<file path="src/rtl/display_pkg.sv">
// Shared display-mode encoding and key-FSM states for the display front end.
// The source selector decodes display_mode_e directly.
package display_pkg;

    typedef enum logic [1:0] {
        MODE_CLOCK     = 2'b00,
        MODE_SECONDS   = 2'b01,
        MODE_STOPWATCH = 2'b10,
        MODE_OFF       = 2'b11
    } display_mode_e;

    typedef enum logic [1:0] {
        KEY_IDLE      = 2'b00,
        KEY_HELD      = 2'b01,
        KEY_HOLD_LONG = 2'b10
    } key_state_e;

    // Short press walks the visible modes; from OFF it wakes into CLOCK.
    function automatic display_mode_e short_next(input display_mode_e mode);
        display_mode_e result;
        case (mode)
            MODE_CLOCK:     result = MODE_SECONDS;
            MODE_SECONDS:   result = MODE_STOPWATCH;
            MODE_STOPWATCH: result = MODE_CLOCK;
            MODE_OFF:       result = MODE_CLOCK;
            default:        result = MODE_CLOCK;
        endcase
        return result;
    endfunction

    function automatic display_mode_e long_next(input display_mode_e mode);
        display_mode_e result;
        case (mode)
            MODE_OFF: result = MODE_CLOCK;
            default:  result = MODE_OFF;
        endcase
        return result;
    endfunction

endpackage

</file>
<file path="src/rtl/key_debouncer.sv">
// Two-flop synchroniser plus stability counter for one active-low push button.
// press/release pulse on the same cycle the debounced level is about to flip.
module key_debouncer #(
    parameter int DEBOUNCE_CYCLES = 1_000_000
) (
    input  logic clk,
    input  logic rst,
    input  logic key_n,
    output logic level,
    output logic press_pulse,
    output logic release_pulse
);

    localparam int CNT_W = (DEBOUNCE_CYCLES > 1) ? $clog2(DEBOUNCE_CYCLES) : 1;
    localparam logic [CNT_W-1:0] CNT_LAST = CNT_W'(DEBOUNCE_CYCLES - 1);

    logic             sync1_r;
    logic             sync2_r;
    logic             level_r;
    logic [CNT_W-1:0] cnt_r;
    logic             flip_s;

    assign flip_s = (sync2_r != level_r) && (cnt_r == CNT_LAST);

    // Synchronise the pin and only accept a level that stayed different long enough.
    always_ff @(posedge clk) begin
        if (rst) begin
            sync1_r <= 1'b1;
            sync2_r <= 1'b1;
            level_r <= 1'b1;
            cnt_r   <= '0;
        end else begin
            sync1_r <= key_n;
            sync2_r <= sync1_r;
            if (sync2_r == level_r) begin
                cnt_r <= '0;
            end else if (flip_s) begin
                level_r <= sync2_r;
                cnt_r   <= '0;
            end else begin
                cnt_r <= cnt_r + CNT_W'(1);
            end
        end
    end

    assign level         = level_r;
    assign press_pulse   = flip_s & ~sync2_r;
    assign release_pulse = flip_s & sync2_r;

endmodule

</file>
<file path="src/rtl/display_mode_controller.sv">
// Drives the source selector's select/enable from one button: short press cycles
// modes, long press toggles the display off; colon blinks in clock mode.
module display_mode_controller
    import display_pkg::*;
#(
    parameter int DEBOUNCE_CYCLES = 1_000_000,
    parameter int LONG_CYCLES     = 100_000_000,
    parameter int BLINK_CYCLES    = 25_000_000
) (
    input  logic       clk,
    input  logic       rst,
    input  logic       key_mode_n,
    output logic [1:0] select,
    output logic       enable,
    output logic       mode_strobe
);

    localparam int HOLD_W  = (LONG_CYCLES > 1) ? $clog2(LONG_CYCLES) : 1;
    localparam int BLINK_W = (BLINK_CYCLES > 1) ? $clog2(BLINK_CYCLES) : 1;
    localparam logic [HOLD_W-1:0]  HOLD_LAST  = HOLD_W'(LONG_CYCLES - 1);
    localparam logic [BLINK_W-1:0] BLINK_LAST = BLINK_W'(BLINK_CYCLES - 1);

    logic                db_level_s;
    logic                press_s;
    logic                release_s;
    key_state_e          state_r;
    key_state_e          state_nxt_s;
    logic [HOLD_W-1:0]   hold_cnt_r;
    logic [HOLD_W-1:0]   hold_cnt_nxt_s;
    display_mode_e       mode_r;
    display_mode_e       mode_nxt_s;
    logic                strobe_r;
    logic                enable_r;
    logic [BLINK_W-1:0]  blink_cnt_r;

    key_debouncer #(
        .DEBOUNCE_CYCLES (DEBOUNCE_CYCLES)
    ) u_key_debouncer (
        .clk           (clk),
        .rst           (rst),
        .key_n         (key_mode_n),
        .level         (db_level_s),
        .press_pulse   (press_s),
        .release_pulse (release_s)
    );

    // Press classification; the mode action is taken on the same edge as the transition.
    always_comb begin
        state_nxt_s    = state_r;
        hold_cnt_nxt_s = hold_cnt_r;
        mode_nxt_s     = mode_r;
        case (state_r)
            KEY_IDLE: begin
                if (press_s) begin
                    state_nxt_s    = KEY_HELD;
                    hold_cnt_nxt_s = '0;
                end else begin
                    state_nxt_s = KEY_IDLE;
                end
            end
            KEY_HELD: begin
                if (release_s) begin
                    mode_nxt_s     = short_next(mode_r);
                    state_nxt_s    = KEY_IDLE;
                    hold_cnt_nxt_s = '0;
                end else if (db_level_s) begin
                    // Released without a pulse cannot happen; recover quietly.
                    state_nxt_s    = KEY_IDLE;
                    hold_cnt_nxt_s = '0;
                end else if (hold_cnt_r == HOLD_LAST) begin
                    mode_nxt_s  = long_next(mode_r);
                    state_nxt_s = KEY_HOLD_LONG;
                end else begin
                    hold_cnt_nxt_s = hold_cnt_r + HOLD_W'(1);
                end
            end
            KEY_HOLD_LONG: begin
                if (release_s) begin
                    state_nxt_s    = KEY_IDLE;
                    hold_cnt_nxt_s = '0;
                end else begin
                    state_nxt_s = KEY_HOLD_LONG;
                end
            end
            default: begin
                state_nxt_s    = KEY_IDLE;
                hold_cnt_nxt_s = '0;
            end
        endcase
    end

    // Key FSM, mode register and change strobe.
    always_ff @(posedge clk) begin
        if (rst) begin
            state_r    <= KEY_IDLE;
            hold_cnt_r <= '0;
            mode_r     <= MODE_CLOCK;
            strobe_r   <= 1'b0;
        end else begin
            state_r    <= state_nxt_s;
            hold_cnt_r <= hold_cnt_nxt_s;
            mode_r     <= mode_nxt_s;
            strobe_r   <= (mode_nxt_s != mode_r);
        end
    end

    // Colon blink: free-running only while clock mode persists, restarted lit on entry.
    always_ff @(posedge clk) begin
        if (rst) begin
            enable_r    <= 1'b1;
            blink_cnt_r <= '0;
        end else if ((mode_nxt_s != MODE_CLOCK) || (mode_r != MODE_CLOCK)) begin
            enable_r    <= 1'b1;
            blink_cnt_r <= '0;
        end else if (blink_cnt_r == BLINK_LAST) begin
            enable_r    <= ~enable_r;
            blink_cnt_r <= '0;
        end else begin
            blink_cnt_r <= blink_cnt_r + BLINK_W'(1);
        end
    end

    assign select      = mode_r;
    assign enable      = enable_r;
    assign mode_strobe = strobe_r;

endmodule
</file>
<file path="config.mk">
export PLATFORM = asap7
export DESIGN_NAME = display_mode_controller
export DESIGN_NICKNAME = d
export VERILOG_FILES = /design/src/rtl/display_pkg.sv /design/src/rtl/key_debouncer.sv /design/src/rtl/display_mode_controller.sv
export SDC_FILE = /design/constraint.sdc
export NUM_CORES = 1
export LEC_CHECK = 0
export BUFFER_PORTS_ARGS = -buffer_cell BUFx4_ASAP7_75t_R
export CORE_UTILIZATION = 65
export CORNER = WC
export CTS_CLUSTER_DIAMETER = 25
export DETAILED_ROUTE_END_ITERATION = 8
export GPL_TIMING_DRIVEN = 0
export PLACE_DENSITY = 0.84
export SLEW_MARGIN = 20
export SYNTH_ARGS = -nofsm -noshare
export SYNTH_HDL_FRONTEND = slang
export SYNTH_SLANG_ARGS = --single-unit
</file>
<file path="constraint.sdc">
# times in ps, capacitances in fF
create_clock -name clk -period 1323 [get_ports clk]
set_clock_uncertainty 5 [all_clocks]
set_input_delay 132.3 -clock clk [delete_from_list [all_inputs] [get_ports clk]]
set_output_delay 132.3 -clock clk [all_outputs]
set_load 3 [all_outputs]
</file>
After elaboration in Yosys (flattened, before gate mapping). Cells that the tools add are included.

Flip-flop bits (word level): 81. Logic and storage cells: 63. Output and inout bits: 4. Input port bits: 3.

Multiplexer cells: 18. Bitwise gates (word level): 5. Equal/unequal tests: 15. Add/sub/neg operators: 3. Reductions and logical operators: 12.

Operator list (number): $mux W27 (5); $pmux W27 S3 (1); $add A27 B1 Y27 const B (1); $eq A27 B27 Y1 const B (1); $add A25 B1 Y25 const B (1); $eq A25 B25 Y1 const B (1); $add A20 B1 Y20 const B (1); $eq A20 B20 Y1 const B (1); $mux W2 (9); $pmux W2 S3 (2); $ne A4 B3 Y1 const B (2); $eq A2 B2 Y1 const B (3); $reduce_or A3 Y1 (2); $eq A2 B1 Y1 const B (2); $logic_not A2 Y1 (2); $ne A2 B2 Y1 const B (2); $reduce_bool A2 Y1 (2); $reduce_or A2 Y1 (2); $not A1 Y1 (3); $reduce_and A3 Y1 (1); $and A1 B1 Y1 (2); $ne A2 B2 Y1 (1); $reduce_and A2 Y1 (1); $eq A1 B1 Y1 (1); 4 further kinds (4).

Logic depth before layout (Yosys ltp). Gate-level depths: netlist of the first run.

Word-level depth: 9. Mapped depth: 9. Depth with buffers taken out: 7.

Cells and area by module. Synthesis of the first run repeated with hierarchy kept, for this count alone.

Cells, all modules: 443. Area total of the unflattened synthesis: 59.020 um2.

Modules (own cells, without submodules): display_mode_controller (area each 43.900 um2, instances 1, cells each 333, sequential area each 16.913 um2); key_debouncer (area each 15.119 um2, instances 1, cells each 110, sequential area each 6.707 um2).

Worst setup path before layout of the first run. OpenSTA, ideal clock, no wires.

Kind: flip-flop to flip-flop. From: register blink_cnt_r[0]. To: register blink_cnt_r[22]. Arrival time: 572.1 ps. Path slack: 718.2 ps. Stages on the path, launching flop included: 9. Data required time: 1290.4 ps. Buffers on the path: 1. Library setup time: 27.6 ps. Period minus slack after synthesis: 604.8 ps. Cell sequence: DFFHQNx1 -> OR5x2 -> OR5x2 -> OR2x6 -> OR5x1 -> BUFx6f -> OR4x1 -> AOI21x1 -> AND2x4.

Cells in the longest elaborated chain, start to end: 2. Elaborated cells on any way between the ends: 3. Classes of those cells: add/sub: 1; eq/ne: 1; reduce/logical: 1.

Ends and longest elaborated chain: start, declared (RTL line display_mode_controller.sv:34) `logic [BLINK_W-1:0] blink_cnt_r;`; start signal, assigned (RTL line display_mode_controller.sv:119) `blink_cnt_r <= blink_cnt_r + BLINK_W'(1);`; parallel branches: the longest is 2 deep, another holds $add A25 B1 Y25.

Parallel ways; which one is timed is not known. A chain may end at the register's enable or synchronous reset.

Worst setup path in the final report of the first run.
From: register u_key_debouncer.cnt_r[0]. To: register hold_cnt_r[3].

Cells in the longest elaborated chain, start to end: 5. Elaborated cells on any way between the ends: 10. Classes of those cells: eq/ne: 4; mux: 2; bitwise: 2; reduce/logical: 2.

Ends and longest elaborated chain: start, declared (RTL line key_debouncer.sv:20) `logic [CNT_W-1:0] cnt_r;`; start signal, assigned (RTL line key_debouncer.sv:41) `cnt_r <= cnt_r + CNT_W'(1);`; $eq A20 B20 Y1 (*) (RTL line key_debouncer.sv:23) `assign flip_s = (sync2_r != level_r) && (cnt_r == CNT_LAST);`; $logic_and A1 B1 Y1 (*) (RTL line key_debouncer.sv:23); $and A1 B1 Y1, on equally long branches (RTL line key_debouncer.sv:48, key_debouncer.sv:47); $ne A4 B3 Y1 (no source line), or another cell as far along; $reduce_and A3 Y1 (no source line) / $pmux W27 S3 (equally long branches); end signal, assigned (RTL line display_mode_controller.sv:101) `hold_cnt_r <= hold_cnt_nxt_s;`; end, declared (RTL line display_mode_controller.sv:28) `logic [HOLD_W-1:0] hold_cnt_r;`.

Every way passes the cells marked *; elsewhere a longest branch is shown, timed or not.

==> flow_metrics.tcl, run 1 <==
set metrics [dict create \
    holdPathStages 1 \
    r2r_slack_ps 677 \
    fp.coreArea_um2 81.8 \
    clock_path_buffers 2 \
    synth-seq-area-share 0.427 \
    dr_total_vias 3565 \
    io_buffers 6 \
    max_freq_mhz 1550 \
    async_flop_share 0 \
    dieWidth_um 11.2 \
    wl_um 807 \
    crit_path_top_delay_cell "DFFHQNx1" \
    critPathKind "reg -> reg" \
    grt_pass1_wl_um 1390 \
    ant_nets 0 \
    h-tree-depth 3 \
    cp_cell_sequence "OR5x1 > OR2x2 > OR4x1 > AO22x1 > BUFx3 > OR5x1 > NAND2x1 > OA211x2 > BUFx3" \
    register_area_um2 23.6 \
    hpwl_um 581 \
    drive_above_1_share 0.285 \
    synth_top_area_cell "DFFHQNx1" \
    yosysWarnings 1 \
    firstDrtPassIters 3 \
    cp_max_fo 8 \
    cp.arrival_ps 722 \
    clk_latency_ps 100 \
    p_total_w 0.0000983 \
    min_period_over_period 0.488 \
    postCtsSetupRepairBufs 0 \
    dieArea_um2 126 \
    grt_pass1_vias 3321 \
    cts_resized 0 \
    cts_sinks 81 \
    avgViaCountPerCell 7.17 \
    maxSlewViolCount 0 \
    synth_seq_cells 81 \
    cts-root-buf "BUFx2" \
    drtIter0Drc 114 \
    status "completed" \
    numCtsBuffers 9 \
    n_antenna_cell 0 \
    peakVddDrop_uv 612 \
    dpl_cell_area_um2 57.8 \
    die_y_um 11.2 \
    grt_start_max_net_pins 14 \
    avgSynthCellArea_um2 0.135 \
    layout.cells.non_filler 497 \
    cts.hold.buffers_added 0 \
    hold_viol 0 \
    min_from "u_key_debouncer.sync1_r" \
    fin_crit_ps 646 \
    netlist_instances 409 \
    cts.reportedPaths.clkPinSlew_ps 59 \
    rows 33 \
    r2r-end "hold_cnt_r[3]" \
    multi_input_area_um2 29.0 \
    cts_tree "built" \
    power_density_nw_per_um2 1640 \
    ys_types 34 \
    fin_util 0.730 \
    gp_congestion 0.528 \
    reg2regPathDepth 9 \
    areaGrowthSynthToFinish_pct 8.07 \
    placedCellCount 481 \
    synth_area_um2 55.3 \
    synth_area_leaders "DFFHQNx1 43%, AND3x1 6.5%, NAND2x1 5.4%, OAI21x1 4.9%, OR3x1 4.3%" \
    stdcell_area_um2 59.7 \
    nets 429 \
    initial_core_util 0.676 \
    worstSetupEndpointType "register" \
    synth_top_flop_cell "DFFHQNx1" \
    setup_viol 0 \
    startpoint_type "register" \
    reg2reg_from "u_key_debouncer.cnt_r[0]" \
    track_usage 0.0831 \
    synth_top_area_frac 0.427 \
    slowest_delay_ps 112 \
    cap_violations 0 \
    wl_per_cell_um 1.62 \
    grt.overflow.total 0 \
    synthesis.nets 412 \
    min_to "u_key_debouncer.sync2_r" \
    setup-tns-final_ps 0 \
    ios 7 \
    synth_most_common_cell "DFFHQNx1" \
    fill_cells 388 \
    p_leak_nw 785 \
    cp.required_ps 1400 \
    max_slew.worst_pin.slew_ps 102 \
    hold_path.class "reg -> reg" \
    drc 0 \
    synth_top_cells_by_count "81 x DFFHQNx1, 41 x AND3x1, 34 x NAND2x1" \
    rsz0062_at_grt "no" \
    relSlewSlack 0.683 \
]
-- power by group --
group / leakage [nW] / internal, W / switching [W]
clock: 33.7 / 0.0000194 / 0.0000190
sequential: 207 / 0.0000569 / 0.000000307
combinational: 545 / 0.000000823 / 0.00000110
total: 785 / 0.0000771 / 0.0000204
-- how the worst max path moves through the flow --
stage	startpoint	end	depth (start not counted)
6_report	u_key_debouncer.cnt_r[0]	hold_cnt_r[3]	9
4_1_cts	u_key_debouncer.cnt_r[2]	hold_cnt_r[3]	9
2_1_floorplan	blink_cnt_r[0]	blink_cnt_r[22]	8
5_1_grt	u_key_debouncer.cnt_r[2]	hold_cnt_r[3]	9
3_3_place_gp	u_key_debouncer.cnt_r[0]	hold_cnt_r[3]	9
3_5_place_dp	u_key_debouncer.cnt_r[0]	hold_cnt_r[3]	9
-- routing by layer --
layer / GRT usage / routed length, um / vias up
M7: 0 / 0 / -
M6: 0 / 0 / 0
M5: 0.0218 / 10 / 0
M4: 0.0249 / 61 / 18
M3: 0.167 / 406 / 145
M2: 0.192 / 329 / 1931
M1: - / - / 1471
-- critical path: cells and delay by family (launching register included) --
family	cells	cell delay [ps]
simple gates	5	354
compound gates	2	92
flops	1	112
buf+inv	2	64
-- cell usage in the layout (no fill, tap or decap), types with 13 or more instances in the layout --
cell / Yosys / layout
AND3x1: 41 / 41
DFFHQNx1: 81 / 81
OR3x1: 27 / 27
NAND2x1: 34 / 34
INVx1: 26 / 26
AND2x2: 22 / 22
OR2x2: 13 / 13
OR4x1: 13 / 13
BUFx2: 17 / 27
OAI21x1: 23 / 23
-- metrics by stage --
stage,hold WS (ps),setup slack (ps)
after detailed placement,62.7,692
after global routing,54.6,658
after floorplan,62.4,718
final,61.8,677
after global placement,63.1,694
after CTS,61.7,683
-- cells by family (layout without fill, tap and decap cells) --
family	count (synthesis)	in the layout	synth area share
compound gates	63	63	0.128
xor+xnor	16	16	0.0467
simple gates	203	203	0.350
buf+inv	46	68	0.0488
flops	81	81	0.427
-- cell type report --
type                    instances  share of cell area
inverters                      26              0.0190
multi-input cells             282               0.485
flip-flops and latches         81               0.395
plain buffers                  20              0.0261
well taps                      66              0.0322
clock buffers                  15              0.0303
clock inverters                 1             0.00195
repair buffers                  6              0.0102
-- registers in the layout, summed over array words and instances (netlist names) --
signal and count:
mode_strobe 1, u_key_debouncer.cnt_r 20, state_r 2, blink_cnt_r 25, select 2, u_key_debouncer.sync1_r 1
hold_cnt_r 27, enable 1, u_key_debouncer.sync2_r 1, u_key_debouncer.level 1
Power figures use the tool's default switching activity.
==> inputs of run 2 (changes only) <==
CORE_UTILIZATION = 56   (was 65)
PLACE_DENSITY = 0.77   (was 0.84)
clock period = 570 ps   (was 1323 ps; I/O delays follow)
==> run 2 against run 1 <==
Compared with the run above: cell count increased by 13%; sequential share of layout area decreased by 2.9 points; non-clock buffer count increased by 57; largest power group unchanged; first-iteration DRC count decreased by 32%; combinational power increased to 2.7 times the previous value; worst hold slack got worse by 47 ps; clock power increased to 2.5 times the previous value; total power increased by 140%; critical path depth decreased by 1; core utilization decreased by 6.0 points; routed wire length increased by 11%; critical endpoint unchanged.
==> flow_metrics.tcl, run 2 (synthesis results as in run 1) <==
set metrics [dict create \
    relSlewSlack 0.693 \
    power_frac_comb 0.028 \
    cts_sinks 81 \
    maxSlewViolCount 0 \
    r2r-end "hold_cnt_r[3]" \
    hpwl_um 573 \
    crit_path_top_delay_cell "DFFHQNx1" \
    dieWidth_um 11.9 \
    wl_um 899 \
    grt_pass1_wl_um 1520 \
    place_ws_ps -62.3 \
    cp_max_fo 8 \
    fin_ws_ps 8.44 \
    max_freq_mhz 1780 \
    track_usage 0.0826 \
    ios 7 \
    endpoint "hold_cnt_r[3]" \
    p_leak_nw 885 \
    h-tree-depth 3 \
    numCtsBuffers 9 \
    setup_viol 0 \
    grt_pass1_vias 3516 \
    cp_cell_sequence "OR5x1 > OR2x2 > OR4x1 > AO22x2 > OR5x1 > NAND2x1 > OA211x2 > BUFx3" \
    layout_commonest_cell "DFFHQNx1" \
    status "completed" \
    grt.overflow.total 0 \
    fin_util 0.671 \
    largest_reg_flops 27 \
    peakVddDrop_uv 2360 \
    reg2regPathDepth 8 \
    critPathKind "reg -> reg" \
    cp.arrival_ps 641 \
    cap_violations 0 \
    worstSetupEndpointType "register" \
    max_slew.worst_pin.slew_ps 98.1 \
    ant_nets 0 \
    hold_viol 0 \
    clk_latency_ps 105 \
    fp.coreArea_um2 96.1 \
    fill_cells 484 \
    cts-root-buf "BUFx2" \
    firstDrtPassIters 4 \
    avgViaCountPerCell 6.74 \
    cp_common_cell "OR5x1" \
    setup.worst_path.start "u_key_debouncer.cnt_r[3]" \
    top_register "hold_cnt_r" \
    clock_path_buffers 2 \
    min_period_over_period 0.985 \
    rsz0062_at_grt "yes" \
    layout.cells.non_filler 560 \
    nets 486 \
    power_density_nw_per_um2 3650 \
    r2r_slack_ps 8 \
    grt_start_max_net_pins 15 \
    crit_cells 8 \
    startpoint_type "register" \
    areaGrowthSynthToFinish_pct 16.6 \
    fin_crit_ps 562 \
    cts.reportedPaths.clkPinSlew_ps 67 \
    drtIter0Drc 77 \
    initial_core_util 0.576 \
    seqPwrFrac 0.564 \
    switching_share 0.217 \
    slowest_delay_ps 101 \
    wl_per_cell_um 1.61 \
    hold_path.class "in -> reg" \
    cts_tree "built" \
    dieArea_um2 142 \
    power.share.clock 0.408 \
    internal_power_w 0.000184 \
    placedCellCount 487 \
    die_y_um 11.9 \
    switching_power_w 0.0000510 \
    critPathBufInv 1 \
    drive_above_1_share 0.377 \
    cp_top_family "simple AND/OR/NAND/NOR gates" \
    drc 0 \
    io_buffers 6 \
    n_antenna_cell 0 \
    gp_congestion 0.527 \
    reg2reg_from "u_key_debouncer.cnt_r[3]" \
    cp.required_ps 649 \
    dr_total_vias 3775 \
    final_cell_mix "81 x DFFHQNx1, 78 x BUFx2, 40 x AND3x1, 33 x NAND2x1, 27 x OR3x1" \
    rows 36 \
    reg.largest.list "hold_cnt_r x27, blink_cnt_r x25, u_key_debouncer.cnt_r x20" \
]
[run 2: cell count changes in the layout (fill, tap and decap cells not counted), sizes merged]
cell | before | now
INV | 27 | 30
BUF | 41 | 95
[run 2: per-layer routing]
metal	GRT usage	wire (um)	up-vias
M1	-	-	1584
M2	0.178	358	2031
M3	0.172	466	147
M4	0.0334	63	13
M5	0.0188	10	0
M6	0	0	0
M7	0	0	-
[run 2: worst register-to-register path: stages, from the launching register on]
cell,delay (ps)
DFFHQNx1,101
OR5x1,73
OR2x2,49
OR4x1,77
AO22x2,66
OR5x1,83
NAND2x1,22
OA211x2,40
BUFx3,24
[run 2: how the worst min path moves through the flow]
| stage | from | end | cells past startpoint |
|---|---|---|---|
| 6_report | rst | u_key_debouncer.level | 3 |
| 5_1_grt | rst | u_key_debouncer.level | 3 |
| 4_1_cts | rst | u_key_debouncer.level | 3 |
| 3_5_place_dp | u_key_debouncer.sync1_r | u_key_debouncer.sync2_r | 1 |
| 3_3_place_gp | u_key_debouncer.sync1_r | u_key_debouncer.sync2_r | 1 |
| 2_1_floorplan | rst | u_key_debouncer.level | 1 |
[run 2: metrics by stage]
step / total power, W / TNS [ps] / instance area [um^2] / hold WS (ps)
after global routing: 0.000242 / -6.42 / 64.4 / 1.99
after global placement: 0.000144 / -811 / 58.0 / 63.2
after detailed placement: 0.000144 / -872 / 58.0 / 63.3
after floorplan: 0.000143 / -197 / 55.3 / 60.8
final: 0.000235 / 0 / 64.4 / 14.7
after CTS: 0.000237 / -9.52 / 63.2 / 9.89
[run 2: power by group through the flow]
| stage | Clock, W | Combinational (W) | Sequential (W) |
|---|---|---|---|
| floorplan | 0 | 0.00000396 | 0.000139 |
| global placement | 0 | 0.00000498 | 0.000139 |
| detailed placement | 0 | 0.00000500 | 0.000139 |
| CTS | 0.0000978 | 0.00000622 | 0.000133 |
| global route | 0.000102 | 0.00000692 | 0.000133 |
| finish | 0.0000961 | 0.00000663 | 0.000133 |
[run 2: what timing repair did]
item                                   in CTS  in global routing
pin swaps                                  14                 15
setup buffers                              38                 19
gates cloned                                0                  0
hold buffers                                3                  0
gates resized for setup                     3                  6
endpoints found under the hold margin       3                  0
setup endpoints to repair                  34                 30
[run 2: cell type report]
type / count / area, um^2 / share of cell area
timing repair buffer: 66 / 5.10 / 0.0792
clock inverter: 4 / 0.321 / 0.00498
tap: 72 / 2.10 / 0.0326
sequential: 81 / 23.6 / 0.367
multi-input combinational: 282 / 29.1 / 0.451
clock buffer: 12 / 1.74 / 0.0269
buffer: 17 / 1.36 / 0.0210
inverter: 26 / 1.14 / 0.0176
==> inputs of run 3 (changes only) <==
ABC_AREA = 1   (was not set)
CORE_MARGIN = 2   (was not set)
CORE_UTILIZATION = 57   (was 56)
PLACE_DENSITY = 0.78   (was 0.77)
==> run 3 against run 2 <==
Compared with the run above: core utilization is 3.8 points lower; synthesized cell count is 45% higher; sequential cell count stayed put; worst hold slack worse by 8.5 ps; register-to-register slack better by 39 ps; clock-buffer cell count stayed put; cell area is 30% higher; largest power group unchanged.
==> flow_metrics.tcl, run 3 <==
set metrics [dict create \
    track_usage 0.0598 \
    p_leak_nw 1030 \
    synth_top_area_frac 0.300 \
    switching_share 0.226 \
    drc 0 \
    final_cell_mix "81 x DFFHQNx1, 76 x INVx1, 71 x NAND2x1, 49 x NOR2x1, 47 x AOI21x1" \
    clk_latency_ps 96 \
    synth_most_common_cell "DFFHQNx1" \
    ant_nets 0 \
    maxSlewViolCount 0 \
    synth_top_cells_by_count "81 x DFFHQNx1, 76 x INVx1, 71 x NAND2x1" \
    gp_congestion 0.556 \
    power.share.clock 0.392 \
    wl_um 1150 \
    multi_input_area_um2 49.4 \
    setup-tns-final_ps 0 \
    power_density_nw_per_um2 2800 \
    io_buffers 5 \
    layout_commonest_cell "DFFHQNx1" \
    fin_ws_ps 47.4 \
    switching_power_w 0.0000530 \
    synth_area_leaders "DFFHQNx1 30%, NAND2x1 7.9%, NOR3x2 7.4%, AOI21x1 7.0%, OAI21x1 6.4%" \
    hpwl_um 886 \
    drtIter0Drc 56 \
    numCtsBuffers 9 \
    synthesis.nets 595 \
    cap_violations 0 \
    synth-seq-area-share 0.300 \
    ios 7 \
    ys_types 37 \
    cp_top_family "simple AND/OR/NAND/NOR gates" \
    dieWidth_um 15.8 \
    dieArea_um2 248 \
    synth_area_um2 78.9 \
    grt_pass1_vias 4511 \
    n_antenna_cell 0 \
    yosysWarnings 1 \
    fill_cells 705 \
    critPathKind "reg -> reg" \
    critPathBufInv 3 \
    relSlewSlack 0.577 \
    cp_cell_sequence "INVx1 > NOR2x2 > NAND3x2 > INVx4 > NAND3x2 > OAI21x1 > OAI21x1 > NAND3x2 > BUFx12f > NOR3x2" \
    max_slew.worst_pin.slew_ps 135 \
    synth_top_flop_cell "DFFHQNx1" \
    netlist_instances 592 \
    cp.required_ps 635 \
    wl_per_cell_um 1.65 \
    grt.overflow.total 0 \
    grt_start_max_net_pins 14 \
    internal_power_w 0.000181 \
    nets 612 \
    cts-root-buf "BUFx4" \
    crit_path_top_delay_cell "DFFHQNx1" \
    cp.arrival_ps 588 \
    drive_above_1_share 0.253 \
    status "completed" \
    cts_sinks 81 \
    fp.coreArea_um2 132 \
    register_area_um2 23.6 \
    cts.reportedPaths.clkPinSlew_ps 40 \
    worstSetupEndpointType "register" \
    async_flop_share 0 \
    avgSynthCellArea_um2 0.133 \
    die_y_um 15.8 \
    r2r_slack_ps 47 \
    seqPwrFrac 0.568 \
    cp_max_fo 10 \
    synth_seq_cells 81 \
    avgViaCountPerCell 6.66 \
    peakVddDrop_uv 1510 \
    firstDrtPassIters 3 \
    h-tree-depth 3 \
    rows 42 \
    max_freq_mhz 1910 \
    dr_total_vias 4641 \
    rsz0062_at_grt "no" \
    min_period_over_period 0.917 \
    reg.largest.list "hold_cnt_r x27, blink_cnt_r x25, u_key_debouncer.cnt_r x20" \
    power_frac_comb 0.040 \
    hold_viol 0 \
    place_ws_ps 54.5 \
    cts_resized 0 \
    areaGrowthSynthToFinish_pct 6.23 \
    clock_path_buffers 2 \
    synth_top_area_cell "DFFHQNx1" \
    initial_core_util 0.596 \
    startpoint_type "register" \
    largest_reg_flops 27 \
    top_register "hold_cnt_r" \
    cts_tree "built" \
    slowest_delay_ps 115 \
    hold_path.class "in -> reg" \
    fin_crit_ps 523 \
    cp_common_cell "NAND3x2" \
    setup_viol 0 \
    grt_pass1_wl_um 1980 \
]
==> run 3: cell count changes after synthesis, moves of 12 or more <==
cell / change
INVx1: +50
AOI21x1: +41
NAND2x1: +37
NOR2x1: +37
OR3x1: -21
NOR3x2: +20
OAI21x1: +20
XOR2x2: +16
OA211x2: -12
==> run 3: cells by family (layout without fill, tap and decap cells) <==
kind of cell	count (synthesis)	in the layout	synth area share
buffers and inverters	101	122	0.0745
and+or+nand+nor	264	264	0.394
DFF	81	81	0.300
AOI/OAI and AO/OA	113	113	0.165
xor gates and xnor gates	33	33	0.0671
==> run 3: power by group through the flow <==
stage | Combinational (W) | Clock, W | Sequential (W)
3_3_place_gp | 0.00000934 | 0 | 0.000139
2_1_floorplan | 0.00000856 | 0 | 0.000139
5_1_grt | 0.00000988 | 0.0000975 | 0.000133
4_1_cts | 0.00000954 | 0.0000930 | 0.000133
6_report | 0.00000940 | 0.0000919 | 0.000133
3_5_place_dp | 0.00000945 | 0 | 0.000139
==> run 3: cell type report <==
class,instances,share of cell area
inverter,81,0.0439
clock buffer,12,0.0195
timing repair buffer,6,0.00696
sequential,81,0.282
clock inverter,3,0.00296
multi-input combinational,410,0.589
buffer,20,0.0263
tap,84,0.0292
==> run 3: worst paths after layout <==
kind / startpoint / end / depth (start not counted)
worst max-delay path: u_key_debouncer.level / blink_cnt_r[14] / 10
worst min-delay path: rst / u_key_debouncer.sync1_r / 2
worst max register to register: u_key_debouncer.level / blink_cnt_r[14] / 10
worst min register to register: u_key_debouncer.sync1_r / u_key_debouncer.sync2_r / 1
==> run 3: repair_timing <==
action / in CTS / in global routing
setup buffers: 0 / 0
hold buffers: 1 / 0
endpoints found under the hold margin: 1 / 0
==> run 3: per-layer routing <==
| layer | wire [um] | track usage |
|---|---|---|
| M2 | 475 | 0.134 |
| M3 | 599 | 0.125 |
| M4 | 53 | 0.0124 |
| M5 | 20 | 0.0169 |
| M6 | 0 | 0 |
| M7 | 0 | 0 |
==> run 3: stage by stage <==
| stage | instances | util | instance area, um^2 | hold WS [ps] | total power, W |
|---|---|---|---|---|---|
| global placement | 681 | 0.619 | 81.8 | 63.1 | 0.000148 |
| detailed placement | 681 | 0.619 | 81.8 | 62.9 | 0.000148 |
| global route | 697 | 0.633 | 83.8 | 0.272 | 0.000241 |
| finish | 697 | 0.633 | 83.8 | 6.13 | 0.000235 |
| floorplan | 592 | - | 78.9 | 62.4 | 0.000147 |
| CTS | 697 | 0.633 | 83.8 | 4.30 | 0.000236 |
